`config.mk`:
```
export PLATFORM = asap7
export DESIGN_NAME = mic1_uart_io
export DESIGN_NICKNAME = d
export VERILOG_FILES = /design/src/rtl/mic1_uart_io.sv
export SDC_FILE = /design/constraint.sdc
export NUM_CORES = 1
export LEC_CHECK = 0
export BUFFER_PORTS_ARGS = -buffer_cell BUFx2_ASAP7_75t_R
export CELL_PAD_IN_SITES_DETAIL_PLACEMENT = 0
export CELL_PAD_IN_SITES_GLOBAL_PLACEMENT = 1
export CORE_MARGIN = 1
export CORE_UTILIZATION = 49
export CORNER = TC
export CTS_BUF_LIST = BUFx4_ASAP7_75t_R BUFx8_ASAP7_75t_R BUFx16f_ASAP7_75t_R
export DETAILED_ROUTE_END_ITERATION = 10
export PLACE_DENSITY_LB_ADDON = 0.1
export SETUP_SLACK_MARGIN = 30.0
export SYNTH_ARGS = -nofsm -noshare
export SYNTH_HDL_FRONTEND = slang
export SYNTH_SLANG_ARGS = --single-unit
```
`constraint.sdc`:
```
# times in ps, capacitances in fF
create_clock -name clk -period 350 [get_ports clk]
set_input_delay 17.5 -clock clk [delete_from_list [all_inputs] [get_ports clk]]
set_output_delay 17.5 -clock clk [all_outputs]
set_load 3 [all_outputs]
```
`src/rtl/mic1_uart_io.sv`:
```
// Memory-mapped 8N1 UART for the Mic-1 data port: one byte register at IO_ADDR,
// reads pop the RX FIFO (0x00 when empty), writes push the TX FIFO.
module mic1_uart_io #(
    parameter int unsigned CLK_FREQ   = 50_000_000,
    parameter int unsigned BAUD       = 115_200,
    parameter int unsigned FIFO_DEPTH = 16,
    parameter logic [31:0] IO_ADDR    = 32'hFFFFFFFD
) (
    input  logic        clk,
    input  logic        reset,
    input  logic [31:0] mem_addr,
    input  logic        mem_read,
    input  logic        mem_write,
    input  logic [31:0] mem_wdata,
    output logic [31:0] io_rdata,
    output logic        io_sel,
    input  logic        ser_rx,
    output logic        ser_tx,
    output logic        rx_overflow,
    output logic        rx_frame_err,
    output logic        tx_overflow,
    output logic        tx_busy
);
    localparam int unsigned DIV = CLK_FREQ / BAUD;
    localparam int unsigned CW  = $clog2(DIV);
    localparam int unsigned AW  = $clog2(FIFO_DEPTH);
    localparam int unsigned PW  = AW + 1;
    localparam logic [CW-1:0] DIV_M1  = CW'(DIV - 1);
    localparam logic [CW-1:0] HALF_M1 = CW'(DIV / 2 - 1);

    typedef enum logic [2:0] {RX_IDLE, RX_START, RX_DATA, RX_STOP, RX_WAIT} rx_state_t;
    typedef enum logic [1:0] {TX_IDLE, TX_START, TX_DATA, TX_STOP} tx_state_t;

    rx_state_t     rx_state_q, rx_state_d;
    tx_state_t     tx_state_q, tx_state_d;
    logic [CW-1:0] rx_cnt_q, rx_cnt_d, tx_cnt_q, tx_cnt_d;
    logic [2:0]    rx_bit_q, rx_bit_d, tx_bit_q, tx_bit_d;
    logic [7:0]    rx_sh_q, rx_sh_d, tx_sh_q, tx_sh_d;
    logic          rx_s1_q, rx_s_q;
    logic [PW-1:0] rx_wp_q, rx_rp_q, tx_wp_q, tx_rp_q, tx_wp_d, tx_rp_d;
    logic [7:0]    rx_mem_q [FIFO_DEPTH];
    logic [7:0]    tx_mem_q [FIFO_DEPTH];
    logic          ser_tx_q, ser_tx_d, tx_busy_q, tx_busy_d;
    logic          io_sel_q;
    logic [31:0]   io_rdata_q;
    logic          rx_ovf_q, rx_ferr_q, tx_ovf_q;
    logic          rx_push_req, rx_ferr_set, tx_pop;
    logic          wdata_unused;

    wire hit_rd   = mem_read  && (mem_addr == IO_ADDR);
    wire hit_wr   = mem_write && (mem_addr == IO_ADDR);
    wire rx_empty = (rx_wp_q == rx_rp_q);
    wire rx_full  = (rx_wp_q[AW] != rx_rp_q[AW]) && (rx_wp_q[AW-1:0] == rx_rp_q[AW-1:0]);
    wire tx_empty = (tx_wp_q == tx_rp_q);
    wire tx_full  = (tx_wp_q[AW] != tx_rp_q[AW]) && (tx_wp_q[AW-1:0] == tx_rp_q[AW-1:0]);
    wire rx_pop   = hit_rd && !rx_empty;
    // A same-cycle pop frees the slot the incoming byte needs.
    wire rx_push  = rx_push_req && (!rx_full || rx_pop);
    wire tx_push  = hit_wr && !tx_full;

    assign wdata_unused = ^mem_wdata[31:8];

    // RX next-state: mid-bit sampling driven by a down-counter.
    always_comb begin
        rx_state_d  = rx_state_q;
        rx_cnt_d    = rx_cnt_q;
        rx_bit_d    = rx_bit_q;
        rx_sh_d     = rx_sh_q;
        rx_push_req = 1'b0;
        rx_ferr_set = 1'b0;
        case (rx_state_q)
            RX_IDLE: if (!rx_s_q) begin
                rx_state_d = RX_START;
                rx_cnt_d   = HALF_M1;
            end
            RX_START: if (rx_cnt_q == '0) begin
                rx_state_d = rx_s_q ? RX_IDLE : RX_DATA;
                rx_cnt_d   = DIV_M1;
                rx_bit_d   = 3'd0;
            end else rx_cnt_d = rx_cnt_q - CW'(1);
            RX_DATA: if (rx_cnt_q == '0) begin
                rx_sh_d  = {rx_s_q, rx_sh_q[7:1]};
                rx_cnt_d = DIV_M1;
                if (rx_bit_q == 3'd7) rx_state_d = RX_STOP;
                else                  rx_bit_d   = rx_bit_q + 3'd1;
            end else rx_cnt_d = rx_cnt_q - CW'(1);
            RX_STOP: if (rx_cnt_q == '0) begin
                if (rx_s_q) begin
                    rx_push_req = 1'b1;
                    rx_state_d  = RX_IDLE;
                end else begin
                    rx_ferr_set = 1'b1;
                    rx_state_d  = RX_WAIT;
                end
            end else rx_cnt_d = rx_cnt_q - CW'(1);
            RX_WAIT: if (rx_s_q) rx_state_d = RX_IDLE;
            default: rx_state_d = RX_IDLE;
        endcase
    end

    // TX next-state: the end of a stop bit chains straight into the next start bit.
    always_comb begin
        tx_state_d = tx_state_q;
        tx_cnt_d   = tx_cnt_q;
        tx_bit_d   = tx_bit_q;
        tx_sh_d    = tx_sh_q;
        ser_tx_d   = ser_tx_q;
        tx_pop     = 1'b0;
        case (tx_state_q)
            TX_IDLE: if (!tx_empty) begin
                tx_pop     = 1'b1;
                tx_sh_d    = tx_mem_q[tx_rp_q[AW-1:0]];
                tx_state_d = TX_START;
                tx_cnt_d   = DIV_M1;
                ser_tx_d   = 1'b0;
            end
            TX_START: if (tx_cnt_q == '0) begin
                tx_state_d = TX_DATA;
                tx_cnt_d   = DIV_M1;
                tx_bit_d   = 3'd0;
                ser_tx_d   = tx_sh_q[0];
            end else tx_cnt_d = tx_cnt_q - CW'(1);
            TX_DATA: if (tx_cnt_q == '0) begin
                tx_cnt_d = DIV_M1;
                if (tx_bit_q == 3'd7) begin
                    tx_state_d = TX_STOP;
                    ser_tx_d   = 1'b1;
                end else begin
                    tx_bit_d = tx_bit_q + 3'd1;
                    tx_sh_d  = {1'b1, tx_sh_q[7:1]};
                    ser_tx_d = tx_sh_q[1];
                end
            end else tx_cnt_d = tx_cnt_q - CW'(1);
            TX_STOP: if (tx_cnt_q == '0) begin
                if (!tx_empty) begin
                    tx_pop     = 1'b1;
                    tx_sh_d    = tx_mem_q[tx_rp_q[AW-1:0]];
                    tx_state_d = TX_START;
                    tx_cnt_d   = DIV_M1;
                    ser_tx_d   = 1'b0;
                end else tx_state_d = TX_IDLE;
            end else tx_cnt_d = tx_cnt_q - CW'(1);
            default: tx_state_d = TX_IDLE;
        endcase
        tx_wp_d   = tx_wp_q + PW'(tx_push);
        tx_rp_d   = tx_rp_q + PW'(tx_pop);
        tx_busy_d = (tx_state_d != TX_IDLE) || (tx_wp_d != tx_rp_d);
    end

    always_ff @(posedge clk) begin
        if (reset) begin
            rx_s1_q    <= 1'b1;
            rx_s_q     <= 1'b1;
            rx_state_q <= RX_IDLE;
            rx_cnt_q   <= '0;
            rx_bit_q   <= '0;
            rx_sh_q    <= '0;
            rx_wp_q    <= '0;
            rx_rp_q    <= '0;
            tx_state_q <= TX_IDLE;
            tx_cnt_q   <= '0;
            tx_bit_q   <= '0;
            tx_sh_q    <= '0;
            tx_wp_q    <= '0;
            tx_rp_q    <= '0;
            ser_tx_q   <= 1'b1;
            tx_busy_q  <= 1'b0;
            io_sel_q   <= 1'b0;
            io_rdata_q <= '0;
            rx_ovf_q   <= 1'b0;
            rx_ferr_q  <= 1'b0;
            tx_ovf_q   <= 1'b0;
        end else begin
            rx_s1_q    <= ser_rx;
            rx_s_q     <= rx_s1_q;
            rx_state_q <= rx_state_d;
            rx_cnt_q   <= rx_cnt_d;
            rx_bit_q   <= rx_bit_d;
            rx_sh_q    <= rx_sh_d;
            rx_wp_q    <= rx_wp_q + PW'(rx_push);
            rx_rp_q    <= rx_rp_q + PW'(rx_pop);
            tx_state_q <= tx_state_d;
            tx_cnt_q   <= tx_cnt_d;
            tx_bit_q   <= tx_bit_d;
            tx_sh_q    <= tx_sh_d;
            tx_wp_q    <= tx_wp_d;
            tx_rp_q    <= tx_rp_d;
            ser_tx_q   <= ser_tx_d;
            tx_busy_q  <= tx_busy_d;
            io_sel_q   <= hit_rd;
            if (hit_rd)
                io_rdata_q <= rx_empty ? 32'h0 : {24'h0, rx_mem_q[rx_rp_q[AW-1:0]]};
            if (rx_push_req && rx_full && !rx_pop) rx_ovf_q <= 1'b1;
            if (rx_ferr_set)                       rx_ferr_q <= 1'b1;
            if (hit_wr && tx_full)                 tx_ovf_q <= 1'b1;
        end
    end

    // FIFO storage carries no reset; the pointers define validity.
    always_ff @(posedge clk) begin
        if (rx_push) rx_mem_q[rx_wp_q[AW-1:0]] <= rx_sh_q;
        if (tx_push) tx_mem_q[tx_wp_q[AW-1:0]] <= mem_wdata[7:0];
    end

    assign io_rdata     = io_rdata_q;
    assign io_sel       = io_sel_q;
    assign ser_tx       = ser_tx_q;
    assign rx_overflow  = rx_ovf_q;
    assign rx_frame_err = rx_ferr_q;
    assign tx_overflow  = tx_ovf_q;
    assign tx_busy      = tx_busy_q;
endmodule

```
==> results of run 1 <==
## per-layer routing
layer	track usage [%]	share of wire [%]	vias up
M1	-	-	6745
M2	26.8	45	9410
M3	18.9	46	738
M4	1.60	7.3	99
M5	1.73	2.0	0
M6	0	0	0
M7	0	0	-
## sequential cells by signal, summed over array words and instances, names as in the netlist, 5 cells and up
register / flops
io_rdata: 8
rx_wp_q: 5
rx_rp_q: 5
rx_cnt_q: 9
rx_sh_q: 8
tx_mem_q: 128
tx_cnt_q: 9
rx_mem_q: 128
tx_sh_q: 8
tx_rp_q: 5
tx_wp_q: 5
## cell type report
cell class                      count  share of cell area, %
Tap cell                          166                   1.81
Clock inverter                      7                  0.229
Multi-Input combinational cell   1237                   47.2
Clock buffer                       28                   2.89
Inverter                          253                   4.13
Timing Repair Buffer              191                   6.57
Sequential cell                   337                   36.7
Tie cell                           24                  0.392
## how the worst max path moves through the flow
stage,cells past startpoint,endpoint,start,slack (ps)
after floorplan,7,rx_mem_q[1][0],rx_cnt_q[3],30
after detailed placement,9,rx_mem_q[14][5],mem_addr[12],0.3
after CTS,8,rx_mem_q[14][1],rx_cnt_q[5],19
final,6,io_rdata[5],rx_rp_q[0],-12
after global placement,9,rx_mem_q[14][1],mem_addr[12],2
after global routing,8,rx_mem_q[14][7],rx_cnt_q[5],19
## synthesized netlist by cell type
cell type / number
AND2x2: 62
AND2x4: 2
AND3x1: 63
AND3x2: 7
AND3x4: 3
AND4x1: 40
AND4x2: 2
AND5x1: 8
AND5x2: 4
AO21x1: 70
AO21x2: 13
AO221x1: 6
AO32x1: 3
AOI211x1: 3
AOI21x1: 69
AOI221x1: 4
AOI22x1: 1
BUFx12f: 7
BUFx2: 129
BUFx3: 20
BUFx4f: 4
BUFx6f: 16
DFFHQNx1: 337
INVx1: 253
MAJx2: 1
NAND2x1: 309
NAND3x1: 1
NOR2x1: 88
NOR3x1: 3
OA211x2: 160
OA21x2: 179
OA31x2: 1
OA33x2: 14
OAI21x1: 16
OR2x2: 6
OR3x1: 50
OR4x1: 7
OR5x1: 7
TIELOx1: 1
XNOR2x1: 2
XNOR2x2: 15
XOR2x2: 15
## tightest hold or removal path: stages
cell and delay, ps:
BUFx2 15, BUFx2 17, BUFx2 19, BUFx2 26, AO21x1 24
## metrics by stage
stage / power [W] / std cells / area, um2 / util [%] / setup WS (ps)
global placement: 0.00157 / 2148 / 253 / 50.1 / 2.35
floorplan: 0.00152 / 2024 / 252 / - / 30.1
CTS: 0.00245 / 2223 / 265 / 52.4 / 19.3
global route: 0.00249 / 2243 / 268 / 52.9 / 18.6
finish: 0.00244 / 2243 / 268 / 52.9 / -11.5
detailed placement: 0.00157 / 2148 / 253 / 50.1 / 0.297
## power groups by stage
stage | registers, W | logic [W] | clock network (W)
floorplan | 0.00124 | 0.000277 | 0
global placement | 0.00124 | 0.000324 | 0
detailed placement | 0.00124 | 0.000325 | 0
CTS | 0.00121 | 0.000340 | 0.000901
global route | 0.00120 | 0.000362 | 0.000932
finish | 0.00120 | 0.000346 | 0.000888
## kinds of logic (layout without fill, tap and decap cells)
| group | after synthesis | after routing | synth area share [%] |
|---|---|---|---|
| xor+xnor | 32 | 32 | 2.06 |
| compound gates | 539 | 541 | 23.7 |
| buf+inv | 429 | 479 | 10.7 |
| flops | 337 | 337 | 39.2 |
| other cells | 1 | 24 | 0.0175 |
| fa+ha+maj | 1 | 1 | 0.0524 |
| simple gates | 662 | 663 | 24.3 |
## what timing repair did
action                                  4_1_cts  5_1_grt
pin swaps                                     4       13
gates resized for setup                      17       14
endpoints found under the setup margin      125      170
endpoints found under the hold margin       110        0
hold buffers                                 32        0
cloned                                        2        2
setup buffers                                 6       18
==> results.json, run 1 <==
{
  "outcome": "complete, but fails checks",
  "violations": "negative setup slack",
  "seqCellArea_um2": 98.3,
  "end_kind": "flop",
  "start_util_pct": 49.5,
  "die_w_um": 24.6,
  "p_leak_nw": 299,
  "cp-start-kind": "flop",
  "fin_crit_ps": 362,
  "ant_nets": 0,
  "hold_path_depth": 5,
  "max_slew_margin_pct": 30.0,
  "worst_pin_slew_ps": 224,
  "fin_nets": 2133,
  "p_sw_w": 0.000610,
  "row_count": 83,
  "p_sw_share_pct": 25.0,
  "min_from": "mem_wdata[6]",
  "vias": 17000,
  "cp_top_family": "compound AO/OA/AOI/OAI gates",
  "critPathSlowestCell": "DFFHQNx3",
  "reg2reg_depth": 6,
  "pwr-share-comb_pct": 14.2,
  "antenna_cells": 0,
  "r2r-end": "io_rdata[5]",
  "synth_area_um2": 250,
  "setup_viol": 7,
  "final_common_cell": "DFFHQNx1",
  "first_global_vias": 14800,
  "cts_buffer_depth": 3,
  "grt_pass1_wl_um": 7900,
  "ir_worst_vdd_uv": 4900,
  "dpl.hpwl_um": 3570,
  "insertion_delay_ps": 95,
  "port_buffers": 58,
  "hold_viol": 0,
  "cap_violations": 0,
  "crit_required_ps": 436,
  "r2r_start": "rx_rp_q[0]",
  "cts-root-buf": "BUFx8",
  "p_int_w": 0.00183,
  "max_freq_mhz": 2770,
  "gp_congestion": 0.579,
  "h-tree-depth": 1,
  "cp_max_fo": 124,
  "r2r_setup_slack_ps": -12,
  "grt_overflow": 0,
  "coreArea_um2": 506,
  "setup_ws_ps": -11.5,
  "n_fill_cell": 2764,
  "final.setup.tns_ps": -47.7,
  "synth_area_leader_cell": "DFFHQNx1",
  "holdPathEnd": "tx_mem_q[1][6]",
  "wl_per_cell_um": 2.33,
  "wl_m2_um": 2360,
  "track_usage_pct": 10.0,
  "hp-class": "in -> reg",
  "seq_area_frac_synth_pct": 39.2,
  "synth_warnings": 1,
  "avgSynthCellArea_um2": 0.125,
  "pwr-share-clk_pct": 36.5,
  "synth_top_cell_area_share_pct": 39.2,
  "dr.pass1.iters": 4,
  "rsz0062_at_grt": "yes",
  "areaGrowthSynthToFinish_pct": 6.87,
  "dieArea_um2": 606,
  "io_pins": 107,
  "drt-initial-drc-count": 397,
  "worst_hold_slack_ps": 9.74,
  "crit_arrival_ps": 448,
  "wl_m4_um": 382,
  "grt_max_degree": 125,
  "path_cells": "BUFx24, OA211x2, OR3x1, AND3x1, OA21x2, OA21x2",
  "drive_above_1_share_pct": 35.1,
  "syn_inst": 2001,
  "slew_viol_final": 0,
  "max_stage_delay_ps": 77,
  "drt_wl_total_um": 5240,
  "p_per_area_nw_per_um2": 9100,
  "cts.sinks": 337,
  "power_frac_seq_pct": 49.4,
  "path_buf_inv": 1,
  "skew_ps": 13.7,
  "crit_path_frequent_cell": "OA21x2",
  "wl_m3_um": 2390,
  "multi_input_area_um2": 126,
  "cts_tree": "done",
  "synth_cell_types": 42,
  "cts_buffers": 20,
  "final_cell_mix": "DFFHQNx1 (335), NAND2x1 (303), INVx1 (253)",
  "synth_seq_cells": 337,
  "clk_pin_slew_worst_paths_ps": 24,
  "fin_crit_sh_pct": 103,
  "die_height_um": 24.6,
  "drcViolationCount": 0,
  "path_class": "reg -> reg",
  "avgViaCountPerCell": 7.58,
  "synth.area.top_cells": "DFFHQNx1 (39%), NAND2x1 (11%), OA211x2 (7.5%)"
}
Power figures use the tool's default switching activity.
==> run 2: changes to the inputs <==
--- a/config.mk
+++ b/config.mk
@@ -14,6 +14,7 @@
 export CTS_BUF_LIST = BUFx4_ASAP7_75t_R BUFx8_ASAP7_75t_R BUFx16f_ASAP7_75t_R
 export DETAILED_ROUTE_END_ITERATION = 10
 export PLACE_DENSITY_LB_ADDON = 0.1
+export REMOVE_ABC_BUFFERS = 1
 export SETUP_SLACK_MARGIN = 30.0
 export SYNTH_ARGS = -nofsm -noshare
 export SYNTH_HDL_FRONTEND = slang
==> run 2 against run 1 <==
  * The flow now finishes without violations
  * Core utilization down 0.10 points
  * Clock skew down 2.8 ps
  * Critical path depth is the same
  * Register-to-register slack improved by 33 ps
  * Global-route usage down 0.081 points
  * Total power is 0.61% lower
  * Worst hold slack lost 3.8 ps
  * Count of clock-buffer cells in the layout stayed put
  * Maximum frequency grew 10%
  * Largest cell class unchanged
  * Critical endpoint is now io_rdata[2]
==> results.json, run 2 (synthesis gave the netlist of run 1 again) <==
{
  "outcome": "completed",
  "pre_cts_ws_ps": 6.35,
  "track_usage_pct": 9.96,
  "insertion_delay_ps": 94,
  "final.setup.tns_ps": 0,
  "fin_crit_ps": 328,
  "dieArea_um2": 606,
  "drt-initial-drc-count": 387,
  "skew_ps": 10.9,
  "setup_viol": 0,
  "p_per_area_nw_per_um2": 9060,
  "rsz0062_at_grt": "yes",
  "cts_buffer_depth": 3,
  "h-tree-depth": 1,
  "crit_arrival_ps": 413,
  "ir_worst_vdd_uv": 3950,
  "cap_violations": 0,
  "ant_nets": 0,
  "dr.pass1.iters": 4,
  "end_kind": "flop",
  "worst_pin_slew_ps": 211,
  "setup_ws_ps": 21.6,
  "hold_viol": 0,
  "dpl.hpwl_um": 3420,
  "port_buffers": 58,
  "antenna_cells": 0,
  "die_w_um": 24.6,
  "critPathSlowestCell": "DFFHQNx3",
  "io_pins": 107,
  "crit_required_ps": 435,
  "row_count": 83,
  "placedCellCount": 2145,
  "max_slew_margin_pct": 34.0,
  "start_util_pct": 49.5,
  "cts-root-buf": "BUFx8",
  "wl_per_cell_um": 2.34,
  "path_cells": "BUFx12f, OA211x2, OR3x1, AND3x1, OA21x2, OA21x2",
  "final_cell_mix": "DFFHQNx1 (334), NAND2x1 (296), INVx1 (252)",
  "final_common_cell": "DFFHQNx1",
  "vias": 16900,
  "crit_path_frequent_cell": "OA21x2",
  "grt_max_degree": 125,
  "slew_viol_final": 0,
  "clk_pin_slew_worst_paths_ps": 17,
  "cts_buffers": 20,
  "areaGrowthSynthToFinish_pct": 6.66,
  "layoutNonFillerInstCount": 2241,
  "fin_nets": 2130,
  "drcViolationCount": 0,
  "cts_tree": "done",
  "max_stage_delay_ps": 76,
  "max_freq_mhz": 3040,
  "cts.sinks": 337,
  "first_global_vias": 15200,
  "die_height_um": 24.6,
  "gp_congestion": 0.542,
  "drive_above_1_share_pct": 35.6,
  "finalPower_w": 0.00242,
  "cp-start-kind": "flop",
  "path_class": "reg -> reg",
  "coreArea_um2": 506,
  "fin_crit_sh_pct": 93.8,
  "cp_max_fo": 124,
  "n_fill_cell": 2686,
  "p_leak_nw": 298,
  "grt_pass1_wl_um": 7920,
  "grt_overflow": 0,
  "drt_wl_total_um": 5240,
  "hp-class": "in -> reg",
  "avgViaCountPerCell": 7.52
}
-- run 2: changes by cell type in the layout (fill, tap and decap cells not counted), moves of 2 or more --
cell,previous run,this run
NAND2x1,303,296
NAND2x2,6,13
INVx2,1,5
AND3x2,9,12
BUFx10,3,0
BUFx3,75,72
BUFx4,1,4
BUFx4f,1,4
AND3x4,5,3
BUFx2,90,88
BUFx8,7,5
INVx6,2,0
OR5x1,7,5
OR5x2,0,2
-- run 2: critical path: cells and delay by family (launching register included) --
kind                   cells  cell delay, ps
AOI/OAI and AO/OA          3             114
DFF                        1              76
and+or+nand+nor            2              52
buffers and inverters      1              39
-- run 2: worst paths after layout --
check | startpoint | to | slack [ps] | cells after the start
setup / recovery | rx_rp_q[0] | io_rdata[2] | 22 | 6
hold / removal | reset | tx_cnt_q[6] | 6 | 4
setup reg to reg | rx_rp_q[0] | io_rdata[2] | 22 | 6
hold reg to reg | rx_s1_q | rx_s_q | 46 | 1
-- run 2: area by class of cell --
type,count,area [um2],share of cell area (%)
clock buffer,28,7.52,2.82
clock inverter,8,0.554,0.207
inverter,253,11.1,4.15
multi-input combinational,1236,126,47.3
sequential,337,98.3,36.8
tap,166,4.84,1.81
tie,24,1.05,0.393
timing repair buffer,189,17.4,6.49
-- run 2: where the power goes --
part           leakage [nW]  internal, W  total, W  switching [W]
clock                  12.2     0.000457  0.000870       0.000413
combinational           213     0.000175  0.000349       0.000173
sequential             73.2      0.00118   0.00120      0.0000190
-- run 2: through the flow --
stage                     hold slack [ps]  cell area (um2)  util, %
final                                5.89              267     52.8
after global routing                 4.48              267     52.8
after CTS                            5.46              264     52.2
after detailed placement             44.0              252     49.9
after global placement               44.3              252     49.9
after floorplan                      12.2              236        -
-- run 2: metal layers --
metal,share of wire (%),wire [um],up-vias,track usage (%)
M1,-,-,6737,-
M7,0,0,-,0
M6,0,0,0,0
M2,43,2230,9374,24.3
M5,2.0,105,0,1.65
M4,5.6,292,96,1.30
M3,50,2610,647,21.0
-- run 2: repair_timing --
action | CTS | global route
resized for setup | 17 | 29
cloned | 1 | 5
pin swaps | 11 | 25
setup buffers | 9 | 15
hold buffers | 30 | 0
endpoints found under the hold margin | 78 | 0
endpoints found under the setup margin | 188 | 192
==> run 3: changes to the inputs <==
--- a/config.mk
+++ b/config.mk
@@ -13,7 +13,7 @@
 export CORNER = TC
 export CTS_BUF_LIST = BUFx4_ASAP7_75t_R BUFx8_ASAP7_75t_R BUFx16f_ASAP7_75t_R
 export DETAILED_ROUTE_END_ITERATION = 10
-export PLACE_DENSITY_LB_ADDON = 0.1
+export PLACE_DENSITY = 0.82
 export REMOVE_ABC_BUFFERS = 1
 export SETUP_SLACK_MARGIN = 30.0
 export SYNTH_ARGS = -nofsm -noshare
==> run 3 against run 2 <==
  * Critical path depth rose by 1
  * Global-route usage fell by 0.39 points
  * Register-to-register slack improved by 11 ps
  * Largest power group unchanged
  * Highest routed layer unchanged
==> results.json, run 3 (synthesis gave the netlist of run 1 again) <==
{
  "insertion_delay_ps": 92,
  "dpl.hpwl_um": 3320,
  "crit_arrival_ps": 392,
  "worst_hold_slack_ps": 8.80,
  "holdPathEnd": "rx_cnt_q[8]",
  "start_util_pct": 49.5,
  "row_count": 83,
  "hold_path_depth": 4,
  "gp_congestion": 0.553,
  "r2r_start": "tx_rp_q[1]",
  "track_usage_pct": 9.57,
  "slew_viol_final": 0,
  "reg2reg_depth": 7,
  "fin_crit_sh_pct": 90.8,
  "port_buffers": 58,
  "power_frac_seq_pct": 50.0,
  "grt_max_degree": 125,
  "pwr-share-comb_pct": 14.8,
  "cp_max_fo": 35,
  "end_kind": "flop",
  "path_cells": "BUFx8, XNOR2x2, AND5x2, OAI21x1, OA21x2, OA21x2, NOR2x1",
  "cts_tree": "done",
  "pwr-share-clk_pct": 35.2,
  "r2r_setup_slack_ps": 32,
  "p_leak_nw": 297,
  "coreArea_um2": 506,
  "cap_violations": 0,
  "skew_ps": 10.2,
  "critPathSlowestCell": "DFFHQNx3",
  "cp_top_family": "flip-flops",
  "r2r-end": "tx_cnt_q[1]",
  "placed_area_um2": 252,
  "cp-start-kind": "flop",
  "final_common_cell": "DFFHQNx1",
  "drt_wl_total_um": 5060,
  "ir_worst_vdd_uv": 4460,
  "vias": 16800,
  "dr.pass1.iters": 4,
  "post-route-util_pct": 52.8,
  "p_int_w": 0.00181,
  "wl_per_cell_um": 2.26,
  "h-tree-depth": 1,
  "crit_cells": 7,
  "crit_required_ps": 424,
  "n_fill_cell": 2585,
  "first_global_vias": 15400,
  "min_from": "reset",
  "max_slew_margin_pct": 32.7,
  "setup_ws_ps": 32.2,
  "drive_above_1_share_pct": 34.8,
  "antenna_cells": 0,
  "fin_crit_ps": 318,
  "fin_nets": 2130,
  "die_height_um": 24.6,
  "max_stage_delay_ps": 77,
  "p_sw_share_pct": 24.9,
  "outcome": "completed",
  "ant_nets": 0,
  "path_class": "reg -> reg",
  "p_per_area_nw_per_um2": 9020,
  "drcViolationCount": 0,
  "die_w_um": 24.6,
  "path_buf_inv": 1,
  "rsz0062_at_grt": "yes",
  "pre_cts_ws_ps": 11.4,
  "clk_pin_slew_worst_paths_ps": 17,
  "worst_pin_slew_ps": 215,
  "cts.sinks": 337,
  "cts-root-buf": "BUFx8",
  "crit_path_frequent_cell": "OA21x2",
  "io_pins": 107,
  "final_cell_mix": "DFFHQNx1 (335), NAND2x1 (306), INVx1 (251)",
  "cts_buffers": 20,
  "dieArea_um2": 606,
  "grt_pass1_wl_um": 7730,
  "p_sw_w": 0.000601,
  "hp-class": "in -> reg",
  "hold_viol": 0,
  "grt_overflow": 0,
  "cts_buffer_depth": 3,
  "finalInstanceArea_um2": 267,
  "areaGrowthSynthToFinish_pct": 6.59,
  "setup_viol": 0,
  "max_freq_mhz": 3150,
  "avgViaCountPerCell": 7.53,
  "drt-initial-drc-count": 374
}
## run 3: cell types whose count changed in the layout (fill, tap and decap cells not counted), sizes merged
cell | before | now
AND2 | 65 | 64
AND3 | 73 | 74
OA211 | 161 | 162
BUF | 217 | 214
INV | 261 | 259
CKINVDC | 0 | 1
## run 3: worst max-delay path by stage
stage | startpoint | endpoint | slack [ps]
after floorplan | tx_rp_q[1] | tx_wp_q[4] | -397
after global placement | tx_rp_q[0] | tx_sh_q[4] | 15
final | tx_rp_q[1] | tx_cnt_q[1] | 32
after CTS | tx_rp_q[1] | tx_sh_q[4] | 30
after global routing | rx_cnt_q[4] | rx_mem_q[1][3] | 29
after detailed placement | tx_rp_q[0] | tx_sh_q[6] | 11
## run 3: layout make-up
type	count	area [um2]	area share, %
well taps	166	4.84	1.81
clock inverters	7	0.787	0.295
tie cells	24	1.05	0.393
repair buffers	188	17.4	6.51
multi-input cells	1237	126	47.3
flip-flops and latches	337	98.3	36.8
clock buffers	26	7.25	2.71
inverters	253	11.1	4.17
## run 3: power groups by stage
stage	logic [W]	registers (W)	clock network, W
2_1_floorplan	0.000251	0.00125	0
3_3_place_gp	0.000327	0.00124	0
3_5_place_dp	0.000329	0.00124	0
4_1_cts	0.000346	0.00121	0.000857
5_1_grt	0.000373	0.00120	0.000887
6_report	0.000356	0.00120	0.000848
## run 3: routing by layer
metal | GRT usage (%) | wire length, um | vias to the layer above
M3 | 20.3 | 2530 | 763
M7 | 0 | 0 | -
M2 | 22.8 | 2030 | 9242
M6 | 0 | 0 | 0
M4 | 1.48 | 372 | 101
M5 | 1.65 | 121 | 0
M1 | - | - | 6738
## run 3: worst reg2reg max path: stages, from the launching register on
cell and delay (ps):
DFFHQNx3 77, BUFx8 47, XNOR2x2 45, AND5x2 51, OAI21x1 25, OA21x2 24, OA21x2 24, NOR2x1 10
## run 3: repair_timing
item,4_1_cts,5_1_grt
setup buffers,9,9
endpoints found under the setup margin,137,89
gates cloned,2,7
hold endpoints to repair,88,0
resized for setup,12,22
pin swaps,7,19
hold buffers,36,0
## run 3: per-stage QoR
step,std cells,TNS (ps),total power [W]
after floorplan,1848,-111107,0.00150
after global placement,2142,0,0.00157
after detailed placement,2142,0,0.00157
after CTS,2222,0,0.00241
after global routing,2238,0,0.00246
final,2238,0,0.00241
